`src/rtl/hazard_controller.sv`:
```
// hazard_controller
// Pipeline hazard sequencer for the 5-stage MIPS datapath. It generates the
// ID-stage control-bubble select, the PC and IF/ID write enables, the IF/ID
// flush and a global pipeline hold for the later stages.
//
// Behaviour in brief:
//   - Detects a load-use hazard against the load currently in EX and inserts
//     LOAD_STALL_CYCLES bubbles.
//   - Flushes IF/ID on a taken branch, j/jal or jr.
//   - Freezes the whole pipeline while data memory reports busy. The stall
//     context is kept, so a freeze neither adds to nor uses up the bubble count.
//
// Parameters:
//   LOAD_STALL_CYCLES  bubbles per load-use hazard (1..3)
//   CNT_W              statistics counter width (only with HAZARD_STATS_EN)
//
// Ports:
//   Clk, Rst                       clock, asynchronous active-low reset
//   IFID_Rs, IFID_Rt, IFID_UsesRt  source registers of the ID instruction
//   IDEX_MemRead, IDEX_WriteReg    load flag and destination of the EX instruction
//   BranchTaken, Jump, Jr          control transfer resolved in ID
//   MemBusy                        data memory freeze request
//   PCWrite, IFIDWrite             PC / IF/ID load enables
//   IFIDFlush                      clear IF/ID to a nop on the next edge
//   controlMuxSignal               1 = pass decoded control, 0 = bubble
//   PipeHold                       hold ID/EX, EX/MEM and MEM/WB
//   StallCount, FlushCount         saturating statistics (HAZARD_STATS_EN only)
//
// Configuration macro: HAZARD_STATS_EN adds the statistics counters.
module hazard_controller #(
  parameter int LOAD_STALL_CYCLES = 1,
  parameter int CNT_W             = 16
) (
  input  logic       Clk,
  input  logic       Rst,
  input  logic [4:0] IFID_Rs,
  input  logic [4:0] IFID_Rt,
  input  logic       IFID_UsesRt,
  input  logic [1:0] IDEX_MemRead,
  input  logic [4:0] IDEX_WriteReg,
  input  logic       BranchTaken,
  input  logic       Jump,
  input  logic       Jr,
  input  logic       MemBusy,
  output logic       PCWrite,
  output logic       IFIDWrite,
  output logic       IFIDFlush,
  output logic       controlMuxSignal,
  output logic       PipeHold
`ifdef HAZARD_STATS_EN
  ,
  output logic [CNT_W-1:0] StallCount,
  output logic [CNT_W-1:0] FlushCount
`endif
);

  typedef enum logic [1:0] {
    RUN        = 2'd0,
    LOAD_STALL = 2'd1,
    MEM_WAIT   = 2'd2
  } stateT;

  // Reject parameter values the 2-bit remain counter cannot represent.
  if (LOAD_STALL_CYCLES < 1 || LOAD_STALL_CYCLES > 3 || CNT_W < 1) begin : gBadParams
    $error("hazard_controller: illegal LOAD_STALL_CYCLES or CNT_W");
  end

  stateT      state_r, nextState_s, effState_s;
  logic [1:0] remain_r, nextRemain_s;
  logic       hazard_s;
  logic       transfer_s;

  // Load-use detection; $0 is hard-wired to zero and never hazards.
  always_comb begin
    hazard_s = (IDEX_MemRead != 2'b00) && (IDEX_WriteReg != 5'd0) &&
               ((IDEX_WriteReg == IFID_Rs) ||
                (IFID_UsesRt && (IDEX_WriteReg == IFID_Rt)));
    transfer_s = BranchTaken | Jump | Jr;
  end

  // Once memory releases, MEM_WAIT behaves as the context it interrupted.
  // A non-zero remain means a load stall was in progress.
  always_comb begin
    effState_s = state_r;
    if (state_r == MEM_WAIT) begin
      effState_s = (remain_r != 2'd0) ? LOAD_STALL : RUN;
    end else begin
      effState_s = state_r;
    end
  end

  // State and bubble-counter register.
  always_ff @(posedge Clk or negedge Rst) begin
    if (!Rst) begin
      state_r  <= RUN;
      remain_r <= 2'd0;
    end else begin
      state_r  <= nextState_s;
      remain_r <= nextRemain_s;
    end
  end

  // Next-state logic. A memory freeze parks the FSM and keeps remain intact.
  always_comb begin
    nextState_s  = state_r;
    nextRemain_s = remain_r;
    if (MemBusy) begin
      nextState_s  = MEM_WAIT;
      nextRemain_s = remain_r;
    end else begin
      case (effState_s)
        LOAD_STALL: begin
          if (remain_r <= 2'd1) begin
            nextState_s  = RUN;
            nextRemain_s = 2'd0;
          end else begin
            nextState_s  = LOAD_STALL;
            nextRemain_s = remain_r - 2'd1;
          end
        end
        RUN: begin
          // The first bubble is issued in RUN, so LOAD_STALL covers the rest.
          if (hazard_s && (LOAD_STALL_CYCLES > 1)) begin
            nextState_s  = LOAD_STALL;
            nextRemain_s = 2'(LOAD_STALL_CYCLES - 1);
          end else begin
            nextState_s  = RUN;
            nextRemain_s = 2'd0;
          end
        end
        default: begin
          nextState_s  = RUN;
          nextRemain_s = 2'd0;
        end
      endcase
    end
  end

  // Output decode. The priority is reset, memory freeze, stall, control
  // transfer, then normal flow. A transfer hidden behind a stall is flushed
  // later, once the stalled instruction proceeds.
  always_comb begin
    PCWrite          = 1'b0;
    IFIDWrite        = 1'b0;
    IFIDFlush        = 1'b0;
    controlMuxSignal = 1'b0;
    PipeHold         = 1'b0;
    if (!Rst) begin
      PCWrite          = 1'b0;
      controlMuxSignal = 1'b0;
    end else if (MemBusy) begin
      PipeHold         = 1'b1;
      controlMuxSignal = 1'b1;
    end else if ((effState_s == LOAD_STALL) || hazard_s) begin
      controlMuxSignal = 1'b0;
    end else if (transfer_s) begin
      PCWrite          = 1'b1;
      IFIDWrite        = 1'b1;
      IFIDFlush        = 1'b1;
      controlMuxSignal = 1'b1;
    end else begin
      PCWrite          = 1'b1;
      IFIDWrite        = 1'b1;
      controlMuxSignal = 1'b1;
    end
  end

`ifdef HAZARD_STATS_EN
  localparam logic [CNT_W-1:0] CNT_MAX = {CNT_W{1'b1}};
  localparam logic [CNT_W-1:0] CNT_ONE = {{(CNT_W-1){1'b0}}, 1'b1};

  // Saturating bubble and flush counters. Edges taken while Rst is low are
  // covered by the asynchronous clear.
  always_ff @(posedge Clk or negedge Rst) begin
    if (!Rst) begin
      StallCount <= {CNT_W{1'b0}};
      FlushCount <= {CNT_W{1'b0}};
    end else begin
      if (!controlMuxSignal && (StallCount != CNT_MAX)) begin
        StallCount <= StallCount + CNT_ONE;
      end else begin
        StallCount <= StallCount;
      end
      if (IFIDFlush && (FlushCount != CNT_MAX)) begin
        FlushCount <= FlushCount + CNT_ONE;
      end else begin
        FlushCount <= FlushCount;
      end
    end
  end
`endif

endmodule

```
`config.mk`:
```
export PLATFORM = asap7
export DESIGN_NAME = hazard_controller
export DESIGN_NICKNAME = d
export VERILOG_FILES = /design/src/rtl/hazard_controller.sv
export SDC_FILE = /design/constraint.sdc
export NUM_CORES = 1
export LEC_CHECK = 0
export ABC_AREA = 0
export BUFFER_PORTS_ARGS = -buffer_cell BUFx2_ASAP7_75t_R
export CAP_MARGIN = 15
export CORE_AREA = 1 1 5.1 5.3
export CORNER = TC
export CTS_CLUSTER_SIZE = 16
export DETAILED_ROUTE_END_ITERATION = 8
export DIE_AREA = 0 0 6.1 6.3
export PLACE_DENSITY = 0.69
export SYNTH_ARGS = -nofsm -noshare
export SYNTH_HDL_FRONTEND = slang
export SYNTH_SLANG_ARGS = --single-unit
```
`constraint.sdc`:
```
# times in ps, capacitances in fF
create_clock -name Clk -period 233 [get_ports Clk]
set_clock_uncertainty 5 [all_clocks]
set_input_delay 34.95 -clock Clk [delete_from_list [all_inputs] [get_ports Clk]]
set_output_delay 34.95 -clock Clk [all_outputs]
set_load 0.5 [all_outputs]
```
==> impl_metrics.py, run 1 <==
metrics = {
    "global_route": {
        "grt_pass1_wl_um": 232,
        "overflow": 0,
        "grt_pass1_vias": 598,
        "track_usage": 0.0477,
        "grt_max_degree": 9,
    },
    "clocking": {
        "clk_pin_slew_ps": 10,
        "htreeDepth": 1,
        "cts_buffer_depth": 2,
        "cts_made_buffers": 3,
        "clock_sinks": 4,
        "clk_latency_ps": 35,
        "cts_tree": "done",
        "cts_root_buf": "BUFx2",
    },
    "finish": {
        "areaGrowthSynthToFinish_pct": 68.4,
        "diodes": 0,
        "nets": 108,
        "drive_gt1_frac": 0.707,
    },
    "power_and_ir_drop": {
        "peakVddDrop_mv": 1.57,
        "cellPowerDensity_mw_per_mm2": 6040,
        "finalPower_w": 0.0000586,
        "cellLeakagePower_nw": 8.07,
    },
    "synth": {
        "ys_seq_elements": 4,
        "ys_seq_area_frac": 0.263,
        "synth_cells": 42,
        "dominantRegCellSynth": "DFFASRHQNx1",
        "synthXorXnorAreaFrac": 0.278,
        "yosysMostFrequentCell": "XOR2x2",
        "synth_area_sq_um": 5.76,
        "synth_fa_ha_area_frac": 0,
        "syn_area_per_cell_sq_um": 0.137,
        "yosysTopAreaCellShare": 0.263,
        "ys_top_cells_by_area": "DFFASRHQNx1 26%, XOR2x2 25%, AND2x2 6.1%, OA211x2 6.1%, OR5x1 4.1%",
        "synth_cell_types": 21,
        "synth_commonest_cells": "9 x XOR2x2, 4 x AND2x2, 4 x DFFASRHQNx1",
        "synth_compound_area_frac": 0.197,
        "synth_comb_area_leader": "XOR/XNOR gates",
        "async_reset_ff_frac": 1.00,
        "yosys.area_share.simple": 0.225,
        "yosys.area.top_type": "DFFASRHQNx1",
        "ys_warn_count": 1,
    },
    "sta": {
        "rsz0062_at_grt": "yes",
        "fin_crit_sh": 1.16,
        "relSlewSlack": 0.887,
        "setup_viol": 5,
        "tightest_slew_ps": 36.3,
        "finalHoldViolCount": 0,
        "holdWs_ps": 4.86,
        "slew_viol_final": 0,
        "setup_slack_ps": -38.1,
        "fmax_mhz": 3690,
        "min_period_ps": 271,
    },
    "setup_path": {
        "critPathLaunchType": "flip-flop",
        "path_cells": "AND2x2 -> OR3x1 -> AND2x2 -> OA211x2 -> BUFx2",
        "path_buf_inv": 1,
        "crit_family": "simple AND/OR/NAND/NOR gates",
        "critPathMostFrequentCell": "AND2x2",
        "end_kind": "output pin",
        "slowest_delay_ps": 59,
        "worst_ep_required_time_ps": 193,
        "crit_type": "reg2out",
        "cp_slowest_cell": "DFFASRHQNx1",
        "critPathArrivalTime_ps": 231,
        "cp_max_fo": 3,
    },
    "detailed_routing": {
        "drtPass1Iterations": 2,
        "drt-initial-drc-count": 3,
        "antenna_left": 0,
        "drc": 0,
        "highest_layer": "M5",
        "viasPerCell": 4.98,
        "routed_wl_um": 137,
        "wl_per_cell_um": 1.22,
        "wl_m4_um": 14,
        "drt-m2-wl_um": 43,
        "vias": 558,
        "route.m3.wl_um": 60,
    },
    "run_status": {
        "status": "finished, violations left",
        "failed_checks": "setup timing",
    },
    "die": {
        "pin_count": 29,
        "initial_core_util": 0.351,
        "coreArea_sq_um": 16.4,
        "die_area_sq_um": 38.4,
        "die_height_um": 6.30,
        "rows": 15,
        "fp.dieW_um": 6.10,
    },
    "place": {
        "finalWeightedCongestion": 0.476,
        "post-place-ws_ps": -8.16,
        "portBuffers": 28,
        "hpwl_um": 119,
    },
    "flow_run": {
        "maxCapViolCount": 0,
    },
    "min_path": {
        "min_path_type": "in2reg",
    },
}
path summary, 6_finish.rpt:
| path | from | to | slack, ps | depth (start not counted) |
|---|---|---|---|---|
| max | remain_r[1] | PCWrite | -38 | 5 |
| min | MemBusy | state_r[1] | 5 | 1 |
| max reg2reg | remain_r[1] | remain_r[0] | -2 | 7 |
| min reg2reg | remain_r[1] | remain_r[1] | 66 | 2 |
| max in group asynchronous | Rst | remain_r[0] | 203 | 2 |
| min in group asynchronous | Rst | remain_r[1] | 6 | 2 |
area by class of cell:
| class | count | area, sq um |
|---|---|---|
| Fill cell | 110 | 6.71 |
| Tie cell | 4 | 0.175 |
| Clock buffer | 3 | 0.219 |
| Timing Repair Buffer | 35 | 2.78 |
| Sequential cell | 4 | 1.52 |
| Multi-Input combinational cell | 34 | 4.04 |
| Inverter | 2 | 0.0875 |
| Tap cell | 30 | 0.875 |
layer usage:
metal / vias to the layer above / track usage
M7: - / 0
M6: 0 / 0
M5: 0 / 0.0522
M4: 22 / 0.0149
M3: 44 / 0.0789
M2: 269 / 0.0925
M1: 223 / -
repair_timing:
action	in CTS	in global routing
setup buffers	1	1
hold buffers	1	0
setup endpoints to repair	4	4
pin swaps	1	2
endpoints found under the hold margin	4	0
resized for setup	2	2
flip-flops by register name, summed over array words and instances (netlist names):
signal,flops
remain_r,2
state_r,2
power breakdown:
group,leakage [nW],switching (W),internal [W]
registers,0.600,0.000000176,0.0000125
logic,7.26,0.00000835,0.0000161
clock network,0.205,0.00000843,0.0000129
logic make-up after synthesis:
kind of cell | Yosys count
other | 1
XOR/XNOR | 10
flip-flops | 4
AND/OR/NAND/NOR | 14
buffers and inverters | 3
AO/OA/AOI/OAI | 10
worst register-to-register path: stages (launching register included):
cell	delay [ps]
DFFASRHQNx1	59
AND2x2	25
OR3x1	32
BUFx3	23
BUFx6f	16
BUFx6f	16
AOI211x1	17
AO21x2	23
placed cells by master (no fill, tap or decap), types with 2 or more instances in the layout:
master       count
AO21x1           2
NAND2x1          2
BUFx3            6
BUFx6f           2
AND2x2           4
OR3x1            2
OA211x2          3
OR5x1            2
INVx1            2
BUFx2           30
XOR2x2           9
TIEHIx1          4
DFFASRHQNx1      4
stage by stage:
step | cells | util | TNS (ps) | area [sq um]
floorplan | 45 | - | -11.5 | 5.90
global placement | 106 | 0.554 | -24.5 | 9.08
detailed placement | 106 | 0.554 | -28.0 | 9.08
CTS | 111 | 0.579 | -148 | 9.49
global route | 112 | 0.591 | -183 | 9.70
finish | 112 | 0.591 | -150 | 9.70
Power figures use the tool's default switching activity.
==> run 2: changes to the inputs <==
CELL_PAD_IN_SITES_DETAIL_PLACEMENT = 0   (was not set)
CELL_PAD_IN_SITES_GLOBAL_PLACEMENT = 1   (was not set)
CORE_AREA = not set   (was 1 1 5.1 5.3)
CORE_MARGIN = 1   (was not set)
CORE_UTILIZATION = 27   (was not set)
DIE_AREA = not set   (was 0 0 6.1 6.3)
PLACE_DENSITY = 0.72   (was 0.69)
==> run 2 against run 1 <==
The run still ends with setup timing unresolved. Register-to-register slack gained 13 ps. Critical path depth is the same. Worst hold slack gained 1.1 ps. Sequential share of layout area grew 0.095 points. Clock-buffer cell count is the same. Combinational power is essentially flat. Non-clock buffer count is the same. Core utilization shrank 11 points. Die area grew 14%. Via count grew 4.1%. Critical path type unchanged. Largest cell class unchanged.
==> impl_metrics.py, run 2 (synthesized netlist as in run 1, its figures left out) <==
metrics = {
    "run_status": {
        "status": "finished, violations left",
        "failed_checks": "setup timing",
    },
    "clocking": {
        "cts_made_buffers": 3,
        "clk_pin_slew_ps": 10,
        "clk_latency_ps": 34,
        "cts_tree": "done",
        "htreeDepth": 1,
        "clock_sinks": 4,
        "cts_buffer_depth": 2,
        "cts_root_buf": "BUFx2",
    },
    "power_and_ir_drop": {
        "peakVddDrop_mv": 1.70,
        "cellLeakagePower_nw": 7.65,
        "cellPowerDensity_mw_per_mm2": 6050,
    },
    "finish": {
        "final_common_cell": "BUFx2",
        "areaGrowthSynthToFinish_pct": 67.3,
        "fillers": 124,
        "fin_util": 0.486,
        "instances_no_fill": 114,
        "final_cell_mix": "30 x BUFx2, 9 x XOR2x2, 8 x BUFx3",
        "top_regs": "remain_r x2, state_r x2",
        "drive_gt1_frac": 0.707,
        "diodes": 0,
        "nets": 108,
    },
    "sta": {
        "slew_viol_final": 0,
        "holdWs_ps": 5.97,
        "finalHoldViolCount": 0,
        "fmax_mhz": 3700,
        "fin_crit_sh": 1.16,
        "relSlewSlack": 0.887,
        "min_period_ps": 270,
        "rsz0062_at_grt": "yes",
        "setup_viol": 4,
        "setup_slack_ps": -37.1,
        "tightest_slew_ps": 36.2,
    },
    "setup_path": {
        "critPathLaunchType": "flip-flop",
        "crit_type": "reg2out",
        "end_kind": "output pin",
        "cp_max_fo": 3,
        "critPathArrivalTime_ps": 230,
        "worst_ep_required_time_ps": 193,
    },
    "die": {
        "pin_count": 29,
        "coreArea_sq_um": 19.8,
        "fp.dieW_um": 6.62,
        "initial_core_util": 0.290,
        "die_height_um": 6.62,
        "rows": 16,
        "die_area_sq_um": 43.8,
    },
    "detailed_routing": {
        "routed_wl_um": 139,
        "vias": 581,
        "drtPass1Iterations": 1,
        "wl_m4_um": 10,
        "drc": 0,
        "viasPerCell": 5.10,
        "drt-m2-wl_um": 46,
        "route.m3.wl_um": 62,
        "wl_per_cell_um": 1.22,
        "antenna_left": 0,
        "drt-initial-drc-count": 0,
    },
    "place": {
        "hpwl_um": 125,
        "dp.cells": 108,
        "finalWeightedCongestion": 0.471,
        "post-place-ws_ps": -8.52,
        "portBuffers": 28,
    },
    "global_route": {
        "track_usage": 0.0446,
        "grt_pass1_vias": 636,
        "grt_pass1_wl_um": 248,
        "overflow": 0,
        "grt_max_degree": 9,
    },
    "flow_run": {
        "maxCapViolCount": 0,
    },
    "min_path": {
        "min_path_type": "in2async",
    },
}
-- run 2: cell types whose count changed in the layout (fill, tap and decap cells not counted) --
cell / change
BUFx3: +2
BUFx6f: -2
-- run 2: path summary, 6_finish.rpt --
check	to	startpoint	depth (start not counted)	slack, ps
max in group asynchronous	remain_r[1]	Rst	2	203
min in group Clk	state_r[1]	MemBusy	1	6
hold reg to reg	remain_r[1]	remain_r[1]	3	80
setup / recovery	PCWrite	remain_r[1]	5	-37
hold / removal	remain_r[0]	Rst	2	6
setup reg to reg	remain_r[0]	remain_r[1]	6	11
-- run 2: what timing repair did --
action                                  4_1_cts  5_1_grt
pin swaps                                     0        0
gates resized for setup                       2        0
setup buffers                                 2        0
hold buffers                                  1        0
endpoints found under the setup margin        4        4
endpoints found under the hold margin         4        0
-- run 2: layout make-up --
type / instances / area (sq um) / area share
multi-input cells: 34 / 4.04 / 0.419
well taps: 32 / 0.933 / 0.0968
tie cells: 4 / 0.175 / 0.0182
flip-flops and latches: 4 / 1.52 / 0.157
clock buffers: 3 / 0.219 / 0.0227
repair buffers: 35 / 2.67 / 0.277
inverters: 2 / 0.0875 / 0.00908
-- run 2: worst max-delay path, stage by stage, from the launching register on --
cell,delay (ps)
DFFASRHQNx1,59
AND2x2,25
OR3x1,32
AND2x2,24
OA211x2,36
BUFx2,20
-- run 2: power by group --
group | internal (W) | switching, W
Clock | 0.0000129 | 0.00000806
Combinational | 0.0000162 | 0.00000847
Sequential | 0.0000125 | 0.000000180
Total | 0.0000416 | 0.0000167
-- run 2: layer usage --
| metal | up-vias | track usage | share of wire |
|---|---|---|---|
| M4 | 22 | 0.0118 | 0.072 |
| M3 | 44 | 0.0838 | 0.45 |
| M5 | 0 | 0.0442 | 0.14 |
| M6 | 0 | 0 | 0 |
| M2 | 292 | 0.0814 | 0.33 |
| M7 | - | 0 | 0 |
| M1 | 223 | - | - |
-- run 2: through the flow --
step / power, W / cell area [sq um] / setup TNS, ps
6_report: 0.0000583 / 9.64 / -145
5_1_grt: 0.0000607 / 9.64 / -173
4_1_cts: 0.0000588 / 9.64 / -150
3_5_place_dp: 0.0000371 / 9.14 / -29.6
3_3_place_gp: 0.0000369 / 9.14 / -27.8
2_1_floorplan: 0.0000256 / 5.90 / -11.5
==> run 3: changes to the inputs <==
==> constraint.sdc (replaced) <==
# times in ps, capacitances in fF
create_clock -name Clk -period 233 [get_ports Clk]
set_clock_uncertainty 5 [all_clocks]
set_input_delay 46.6 -clock Clk [delete_from_list [all_inputs] [get_ports Clk]]
set_output_delay 46.6 -clock Clk [all_outputs]
set_load 0.5 [all_outputs]
==> run 3 against run 2 <==
The flow still finishes with violations (setup timing). Wire length fell by 5.8%. Final cell count rose by 1.8%. Setup slack got worse by 9.3 ps. Critical path depth did not move.
==> impl_metrics.py, run 3 (synthesized netlist as in run 1, its figures left out) <==
metrics = {
    "power_and_ir_drop": {
        "comb_power_share": 0.425,
        "cellPowerDensity_mw_per_mm2": 5930,
        "p_seq_frac": 0.217,
        "swShare": 0.283,
        "cell_internal_pwr_w": 0.0000419,
        "p_switching_w": 0.0000165,
        "finalPower_w": 0.0000584,
        "cellLeakagePower_nw": 8.19,
        "p_clk_frac": 0.358,
        "peakVddDrop_mv": 1.76,
    },
    "finish": {
        "diodes": 0,
        "final_cell_mix": "27 x BUFx2, 13 x BUFx3, 9 x XOR2x2",
        "top_regs": "remain_r x2, state_r x2",
        "drive_gt1_frac": 0.714,
        "instances_no_fill": 116,
        "nets": 110,
        "fin_util": 0.497,
        "final_common_cell": "BUFx2",
        "areaGrowthSynthToFinish_pct": 71.1,
    },
    "die": {
        "rows": 16,
        "initial_core_util": 0.290,
        "fp.dieW_um": 6.62,
        "pin_count": 29,
        "coreArea_sq_um": 19.8,
        "die_area_sq_um": 43.8,
        "die_height_um": 6.62,
    },
    "global_route": {
        "track_usage": 0.0414,
        "grt_max_degree": 9,
        "grt_util_m4": 0.0196,
        "use_m2": 0.0710,
        "grt_pass1_vias": 610,
        "grt_pass1_wl_um": 224,
        "overflow": 0,
        "m3_usage": 0.0636,
        "top_usage_layer": "M2",
    },
    "clocking": {
        "cts_root_buf": "BUFx2",
        "cts_made_buffers": 3,
        "clk_latency_ps": 34,
        "htreeDepth": 1,
        "clk_pin_slew_ps": 10,
        "cts_tree": "done",
        "clock_sinks": 4,
        "cts_buffer_depth": 2,
    },
    "detailed_routing": {
        "wl_per_cell_um": 1.13,
        "route.m3.wl_um": 52,
        "antenna_left": 0,
        "viasPerCell": 4.88,
        "wl_m4_um": 12,
        "drtPass1Iterations": 1,
        "routed_wl_um": 131,
        "drc": 0,
        "drt-initial-drc-count": 0,
        "drt-m2-wl_um": 40,
        "vias": 566,
    },
    "setup_path": {
        "end_kind": "output pin",
        "crit_type": "reg2out",
        "critPathLaunchType": "flip-flop",
        "critPathArrivalTime_ps": 228,
        "cp_max_fo": 3,
        "worst_ep_required_time_ps": 181,
    },
    "place": {
        "dp.cells": 109,
        "portBuffers": 28,
        "post-place-ws_ps": -30.7,
        "hpwl_um": 118,
        "finalWeightedCongestion": 0.457,
    },
    "run_status": {
        "status": "finished, violations left",
        "failed_checks": "setup timing",
    },
    "sta": {
        "holdWs_ps": 2.70,
        "setup_slack_ps": -46.5,
        "finalHoldViolCount": 0,
        "slew_viol_final": 0,
        "fin_crit_sh": 1.20,
        "relSlewSlack": 0.896,
        "rsz0062_at_grt": "yes",
        "setup_viol": 4,
        "min_period_ps": 279,
        "tightest_slew_ps": 33.3,
        "fmax_mhz": 3580,
    },
    "flow_run": {
        "maxCapViolCount": 0,
    },
    "min_path": {
        "min_path_type": "in2async",
    },
}
## run 3: changes by cell type in the layout (fill, tap and decap cells not counted)
cell	before	now
BUFx3	8	13
BUFx2	30	27
## run 3: cell type report
cell class                      count  area (sq um)
Tap cell                           32         0.933
Multi-Input combinational cell     34          4.04
Sequential cell                     4          1.52
Tie cell                            4         0.175
Timing Repair Buffer               37          2.89
Inverter                            2        0.0875
Clock buffer                        3         0.219
Fill cell                         109          9.97
## run 3: worst paths after layout
kind	start	endpoint	slack (ps)	cells past startpoint
max	remain_r[0]	IFIDWrite	-46	5
min	Rst	remain_r[0]	3	1
max reg2reg	remain_r[1]	remain_r[0]	14	6
min reg2reg	remain_r[1]	remain_r[1]	80	3
max in group asynchronous	Rst	remain_r[1]	207	1
min in group Clk	MemBusy	state_r[1]	17	1
## run 3: per-stage QoR
stage               instance area (sq um)  setup TNS, ps
floorplan                            5.90          -33.3
global placement                     9.23           -119
detailed placement                   9.23           -118
CTS                                  9.68           -194
global route                         9.86           -207
finish                               9.86           -182
## run 3: routing by layer
| layer | share of wire | up-vias |
|---|---|---|
| M1 | - | 227 |
| M2 | 0.31 | 277 |
| M3 | 0.40 | 39 |
| M4 | 0.092 | 23 |
| M5 | 0.19 | 0 |
| M6 | 0 | 0 |
| M7 | 0 | - |
## run 3: repair_timing
item                                    CTS  global route
gates resized for setup                   4             0
endpoints found under the hold margin     0             0
pin swaps                                 2             3
endpoints found under the setup margin    4             4
setup buffers                             2             2
hold buffers                              0             0
## run 3: worst max-delay path, cell delays in order, from the launching register on
cell and delay (ps):
DFFASRHQNx1 58, AND2x2 26, OR3x1 31, AND2x2 23, OA211x2 36, BUFx3 19
## run 3: power groups by stage
stage	Combinational, W	Clock [W]	Sequential (W)
after global placement	0.0000244	0	0.0000129
final	0.0000248	0.0000209	0.0000127
after floorplan	0.0000128	0	0.0000129
after CTS	0.0000249	0.0000213	0.0000127
after global routing	0.0000260	0.0000222	0.0000127
after detailed placement	0.0000244	0	0.0000129
